--- src/rtl/serial_read_request_generator.sv ---
// serial_read_request_generator: turns one {base, stride, count} read job
// into a buffered stream of sequential requests with a done pulse.
//   ap_clk/areset        : clock, synchronous active-high reset
//   start_in, cfg_*      : job start and job parameters (taken in IDLE only)
//   req_valid/req_ready  : output handshake, head fields req_addr/seq/last
//   req_engine_id        : constant ENGINE_ID tag
//   busy_out, done_out   : job status; fifo_count_out: FIFO occupancy
module serial_read_request_generator #(
  parameter int ADDR_WIDTH = 64,
  parameter int ENGINE_ID  = 0,
  parameter int FIFO_DEPTH = 16
) (
  input  logic                          ap_clk,
  input  logic                          areset,
  input  logic                          start_in,
  input  logic [ADDR_WIDTH-1:0]         cfg_base_addr,
  input  logic [15:0]                   cfg_stride,
  input  logic [31:0]                   cfg_count,
  output logic                          req_valid,
  input  logic                          req_ready,
  output logic [ADDR_WIDTH-1:0]         req_addr,
  output logic [31:0]                   req_seq,
  output logic                          req_last,
  output logic [7:0]                    req_engine_id,
  output logic                          busy_out,
  output logic                          done_out,
  output logic [$clog2(FIFO_DEPTH):0]   fifo_count_out
);

  localparam int PW = $clog2(FIFO_DEPTH);
  localparam int CW = PW + 1;

  typedef enum logic [1:0] {
    IDLE,
    GEN,
    DRAIN,
    DONE
  } state_t;

  state_t state_q;
  state_t state_d;

  logic [ADDR_WIDTH-1:0] addr_q;
  logic [ADDR_WIDTH-1:0] stride_ext;
  logic [15:0]           stride_q;
  logic [31:0]           count_q;
  logic [31:0]           idx_q;

  logic [PW-1:0] wr_ptr_q;
  logic [PW-1:0] rd_ptr_q;
  logic [CW-1:0] occ_q;
  logic [CW-1:0] occ_d;

  logic [ADDR_WIDTH-1:0] mem_addr [FIFO_DEPTH];
  logic [31:0]           mem_seq  [FIFO_DEPTH];
  logic                  mem_last [FIFO_DEPTH];

  logic push;
  logic pop;
  logic is_last;
  logic fifo_full;
  logic start_acc;

  assign stride_ext = ADDR_WIDTH'(stride_q);
  assign is_last    = (idx_q == (count_q - 32'd1));
  // Full test uses registered occupancy only: a same-cycle pop
  // never frees a slot for a push.
  assign fifo_full  = (occ_q == CW'(FIFO_DEPTH));
  assign start_acc  = (state_q == IDLE) && start_in;

  assign req_valid = (occ_q != '0);
  assign pop       = req_valid && req_ready;
  assign occ_d     = occ_q + CW'(push) - CW'(pop);

  always_comb begin
    state_d = state_q;
    push    = 1'b0;
    unique case (state_q)
      IDLE: begin
        if (start_in) begin
          state_d = (cfg_count != 32'd0) ? GEN : DONE;
        end
      end
      GEN: begin
        push = !fifo_full;
        if (push && is_last) begin
          state_d = DRAIN;
        end
      end
      DRAIN: begin
        // Look at next occupancy so done follows the last pop by one cycle.
        if (occ_d == '0) begin
          state_d = DONE;
        end
      end
      DONE: begin
        state_d = IDLE;
      end
      default: begin
        state_d = IDLE;
      end
    endcase
  end

  always_ff @(posedge ap_clk) begin
    if (areset) begin
      state_q  <= IDLE;
      addr_q   <= '0;
      stride_q <= '0;
      count_q  <= '0;
      idx_q    <= '0;
      wr_ptr_q <= '0;
      rd_ptr_q <= '0;
      occ_q    <= '0;
    end else begin
      state_q <= state_d;
      occ_q   <= occ_d;
      if (start_acc) begin
        addr_q   <= cfg_base_addr;
        stride_q <= cfg_stride;
        count_q  <= cfg_count;
        idx_q    <= '0;
      end else if (push) begin
        addr_q <= addr_q + stride_ext;
        if (!is_last) begin
          idx_q <= idx_q + 32'd1;
        end
      end
      if (push) begin
        wr_ptr_q <= wr_ptr_q + PW'(1);
      end
      if (pop) begin
        rd_ptr_q <= rd_ptr_q + PW'(1);
      end
    end
  end

  // Storage is not reset; empty-FIFO outputs are forced to zero below.
  always_ff @(posedge ap_clk) begin
    if (push) begin
      mem_addr[wr_ptr_q] <= addr_q;
      mem_seq[wr_ptr_q]  <= idx_q;
      mem_last[wr_ptr_q] <= is_last;
    end
  end

  assign req_addr       = req_valid ? mem_addr[rd_ptr_q] : '0;
  assign req_seq        = req_valid ? mem_seq[rd_ptr_q]  : '0;
  assign req_last       = req_valid ? mem_last[rd_ptr_q] : 1'b0;
  assign req_engine_id  = 8'(ENGINE_ID);
  assign busy_out       = (state_q != IDLE);
  assign done_out       = (state_q == DONE);
  assign fifo_count_out = occ_q;

endmodule

--- config.mk ---
export PLATFORM = ihp-sg13g2
export DESIGN_NAME = serial_read_request_generator
export DESIGN_NICKNAME = d
export VERILOG_FILES = /design/src/rtl/serial_read_request_generator.sv
export SDC_FILE = /design/constraint.sdc
export NUM_CORES = 2
export LEC_CHECK = 0
export BUFFER_PORTS_ARGS = -buffer_cell sg13g2_buf_4
export CORE_ASPECT_RATIO = 0.6
export CORE_MARGIN = 35
export CORE_UTILIZATION = 66
export DETAILED_ROUTE_END_ITERATION = 8
export PLACE_DENSITY = 0.84
export SLEW_MARGIN = 20
export SYNTH_ARGS = -nofsm -noshare
export SYNTH_HDL_FRONTEND = slang
export SYNTH_SLANG_ARGS = --single-unit
--- constraint.sdc ---
create_clock -name ap_clk -period 5.5 [get_ports ap_clk]
set_input_delay 1.1 -clock ap_clk [delete_from_list [all_inputs] [get_ports ap_clk]]
set_output_delay 1.1 -clock ap_clk [all_outputs]
set_load 0.05 [all_outputs]
# Yosys cells after proc, flatten, opt, wreduce, memory -nomap -nowiden
# Memories as Yosys holds them, arrays and structs flattened. A register that Yosys moved wholly into a read port is not among the register bits.
# Index checks and enable logic that the tools add are counted.
# classes
n_eq_ne,8
muxes,19
bitwise,1
reduce_logical,13
n_addsub,7
# op_table
cell,n
2-to-1 mux 64 bit,3
adder 64 x 16 -> 64 bit,1
adder 32 x 1 -> 32 bit (second input constant),1
equality test 32 bit,1
2-to-1 mux 32 bit,1
nonzero test 32 bit,1
subtractor 32 x 1 -> 32 bit (second input constant),1
2-to-1 mux 4 bit,6
adder 4 x 1 -> 4 bit (second input constant),2
2-to-1 mux 2 bit,4
one-hot mux 2 bit (4 select lines),1
!= test 2 bit (second input constant),3
adder 5 x 1 -> 5 bit,1
equality test 5 bit (second input constant),1
logical NOT 5 bit,1
nonzero test 5 bit,1
subtractor 5 x 1 -> 5 bit,1
equality test 2 bit (second input constant),2
2-to-1 mux 1 bit,4
nonzero test 2 bit,2
logical AND 1 bit,3
AND reduction 3 bit,1
equality test 2 x 1 -> 1 bit (second input constant),1
logical NOT 2 bit,1
4 further kinds,4
# totals
ramBits,1552
output_inout_bits,113
word_cells,59
regBits,159
memories,3
in_bits,116
# memory_table
name,words,word_bits,rd,rd_ports_with_merged_regs,wr,line_no,source
mem_addr,16,64,1,1,1,54,logic [ADDR_WIDTH-1:0] mem_addr [FIFO_DEPTH];
mem_seq,16,32,1,1,1,55,logic [31:0] mem_seq [FIFO_DEPTH];
mem_last,16,1,1,1,1,56,logic mem_last [FIFO_DEPTH];

# Longest topological paths before layout
# depth
depth_word,8
mapped_depth,17
depth_no_buf,10

# Worst setup path before layout
# Ideal clock, no wire load.
# synth_timing
path_kind,register to output
start,register (tool-made name)
end,output port req_seq[11]
arrival_ns,1.651
stages_incl_launch_ff,7
required_ns,4.400
slack_ns,2.749
path_cell_list,dfrbpq_1 buf_1 buf_1 buf_1 mux4_1 mux4_1 and2_1
# synth_lines
item,line_no,source
to (decl),22,"output logic [31:0] req_seq,"

==> results.cfg <==
[critical_path]
path_class = flop to output pin
timing.rr.start = count_q[15]
crit_top_cell = buf_1
max_stage_delay_ps = 410
reg2reg_depth = 11
path_cells = buf_2 > buf_1 > buf_1 > buf_1 > mux4_1 > mux4_1 > and2_1 > buf_4
regToRegSetupSlack_ps = 2500
worst-path-stages = 8
crit_required_ps = 4400
critical_path.top_delay_family = buffers and inverters
critPathLaunchType = flop
cp_num_buf_inv = 5
endpoint = req_addr[45]
r2r_end = mem_last[1]
arrival_ps = 2830
path_max_fanout = 8
cp-end-kind = output pin
slowest_stage = buf_1

[global_routing]
grt_pass1_wl_um = 448000
grt_max_degree = 17
antenna_found_initial = 0
grt_pass1_vias = 56100
grt.overflow.total = 0
grt_util_all_layers_pct = 12.7

[placement]
dp.cells = 8023
gp_congestion = 0.480
port_buffers = 220
hpwl_um = 227000

[run_status]
violations = fanout limit
status = finished with violations

[power]
p_leak_nw = 4240
ir_drop_uv = 7170
powerDensity_nw_per_um2 = 187

[die]
n_tap_cell = 0
rows = 96
dieHeight_um = 437
ios = 229
core_um2 = 222000
initial_core_util_pct = 66.8
die_width_um = 682
die-area_um2 = 298000

[route]
wl_metal4_um = 11000
routedWlPerCell_um = 36.5
vias = 53000
wirelength_um = 303000
first_iter_violations = 3081
dr.pass1.iters = 5
detail-route-antenna-nets = 0
vias_per_cell = 6.39
drcViolationCount = 0
wl_metal3_um = 138000
wl_metal2_um = 154000

[yosys]
yosysWarningCount = 1
synth_seq_cells = 1715
yosysSeqAreaShare_pct = 56.7
avgSynthCellArea_um2 = 24.6
synth_top_cell_by_area = dfrbpq_1
synth_top_area_share_pct = 56.7
ys_top_cells_by_area = dfrbpq_1 (57%), mux2_1 (16%), mux4_1 (12%), buf_1 (2.5%), nand2_1 (2.5%)
synth_cell_type_count = 38
postSynthCellCount = 6032
synth_area_um2 = 148000

[clock_tree]
cts_resized = 0
cts_sinks = 1715
h-tree-depth = 5
insertion_delay_ps = 460
clkTransAtPathRegs_ps = 20
cts-root-buf = buf_16
cts_tree = built
cts_buffer_depth = 4
postCtsHoldBufs = 0
cts_buffers = 264
postCtsSetupBuffers = 0

[sta]
worst_pin_slew_ps = 1020
finalSetupTns_ps = 0
skew_ps = 28.2
rsz0062_at_grt = no
fmax_mhz = 255
relSlewSlack_pct = 59.2
slew_viol_final = 0
fin_crit_ps = 3930
drv_fanout = 1
setup_viol = 0
min_period_over_period_pct = 71.4
hold_viol_final = 0

[flow_run]
maxCapViolCount = 0

[cells_and_area]
n_antenna_cell = 0
mostFrequentLayoutCells = dfrbpq_1 (1715), tiehi (1715), mux2_1 (1271)
synthToLayoutAreaGrowth_pct = 18.7
layout.cells.non_filler = 8297
drive_above_1_share_pct = 6.33
layout.nets = 8405

[worst_hold_path]
hp-class = flop to flop
hold_path_depth = 2
-- per-stage QoR --
stage / power (mW) / setup WS, ps / hold WS (ps) / utilization, % / cell area, um2
final: 32.9 / 1570 / 281 / 79.2 / 176000
after global routing: 33.6 / 1360 / 295 / 79.2 / 176000
after CTS: 32.9 / 1480 / 283 / 79.2 / 176000
after detailed placement: 22.0 / 2030 / 275 / 73.6 / 163000
after global placement: 21.9 / 2060 / 271 / 73.6 / 163000
after floorplan: 20.9 / 2750 / 262 / - / 161000
-- cell type report --
| type | count | area (um2) |
|---|---|---|
| flip-flops and latches | 1715 | 84000 |
| multi-input cells | 3517 | 57600 |
| fillers | 7544 | 46100 |
| tie cells | 1723 | 12500 |
| clock buffers | 274 | 12400 |
| repair buffers | 1022 | 9050 |
| inverters | 46 | 250 |
-- worst register-to-register path, stage by stage (launching register included) --
cell and delay, ps:
dfrbpq_1 220, nor4_1 230, nand3_1 360, nor4_2 300, and4_1 230, nor4_1 80, nor4_2 220, nand4_1 460
buf_1 280, buf_1 170, buf_1 180, o21ai_1 130
-- metal layers --
metal / GRT usage, % / vias to the layer above / part of all wire (%)
Metal2: 30.2 / 25200 / 51
Metal1: - / 26400 / -
Metal4: 0.424 / 16 / 3.6
Metal5: 0 / - / 0.039
Metal3: 21.0 / 1413 / 45
-- cells by family after synthesis --
kind of cell           count (synthesis)  synth area share, %
other                                  2              0.00980
flip-flops                          1715                 56.7
buffers and inverters                798                 4.39
AND/OR/NAND/NOR                     1099                 6.30
AO/OA/AOI/OAI                        582                 3.76
XOR/XNOR                              80                0.784
multiplexers                        1756                 28.0
-- report_power, final --
part / switching, mW / total [mW] / internal [mW]
clock: 3.74 / 11.0 / 7.24
combinational: 2.03 / 3.80 / 1.78
sequential: 0.319 / 18.2 / 17.8
-- sequential cells by signal (all words and copies together), names as in the netlist, named ones only --
signal and cells:
addr_q 64, count_q 32, fifo_count_out 5, idx_q 32
mem_addr 1024, mem_last 16, mem_seq 512, rd_ptr_q 4
state_q 2, stride_q 16, wr_ptr_q 4
-- Yosys cell counts (all sizes together) --
| library cell | instances |
|---|---|
| a21o | 13 |
| a21oi | 125 |
| a221oi | 27 |
| a22oi | 45 |
| and2 | 151 |
| and3 | 16 |
| and4 | 14 |
| buf | 752 |
| dfrbpq | 1715 |
| inv | 46 |
| mux2 | 1271 |
| mux4 | 485 |
| nand2 | 506 |
| nand2b | 18 |
| nand3 | 73 |
| nand3b | 13 |
| nand4 | 40 |
| nor2 | 130 |
| nor2b | 19 |
| nor3 | 57 |
| nor4 | 26 |
| o21ai | 372 |
| or2 | 15 |
| or3 | 10 |
| or4 | 11 |
| tiehi | 1 |
| tielo | 1 |
| xnor2 | 45 |
| xor2 | 35 |
-- worst min path at each step --
| stage | from | endpoint |
|---|---|---|
| final | mem_seq[6][28] | mem_seq[6][28] |
| after global routing | mem_seq[6][4] | mem_seq[6][4] |
| after CTS | mem_seq[6][28] | mem_seq[6][28] |
| after global placement | mem_seq[1][29] | mem_seq[1][29] |
| after detailed placement | mem_seq[10][28] | mem_seq[10][28] |
| after floorplan | mem_addr[12][13] | mem_addr[12][13] |
(Power assumes the default switching activity.)
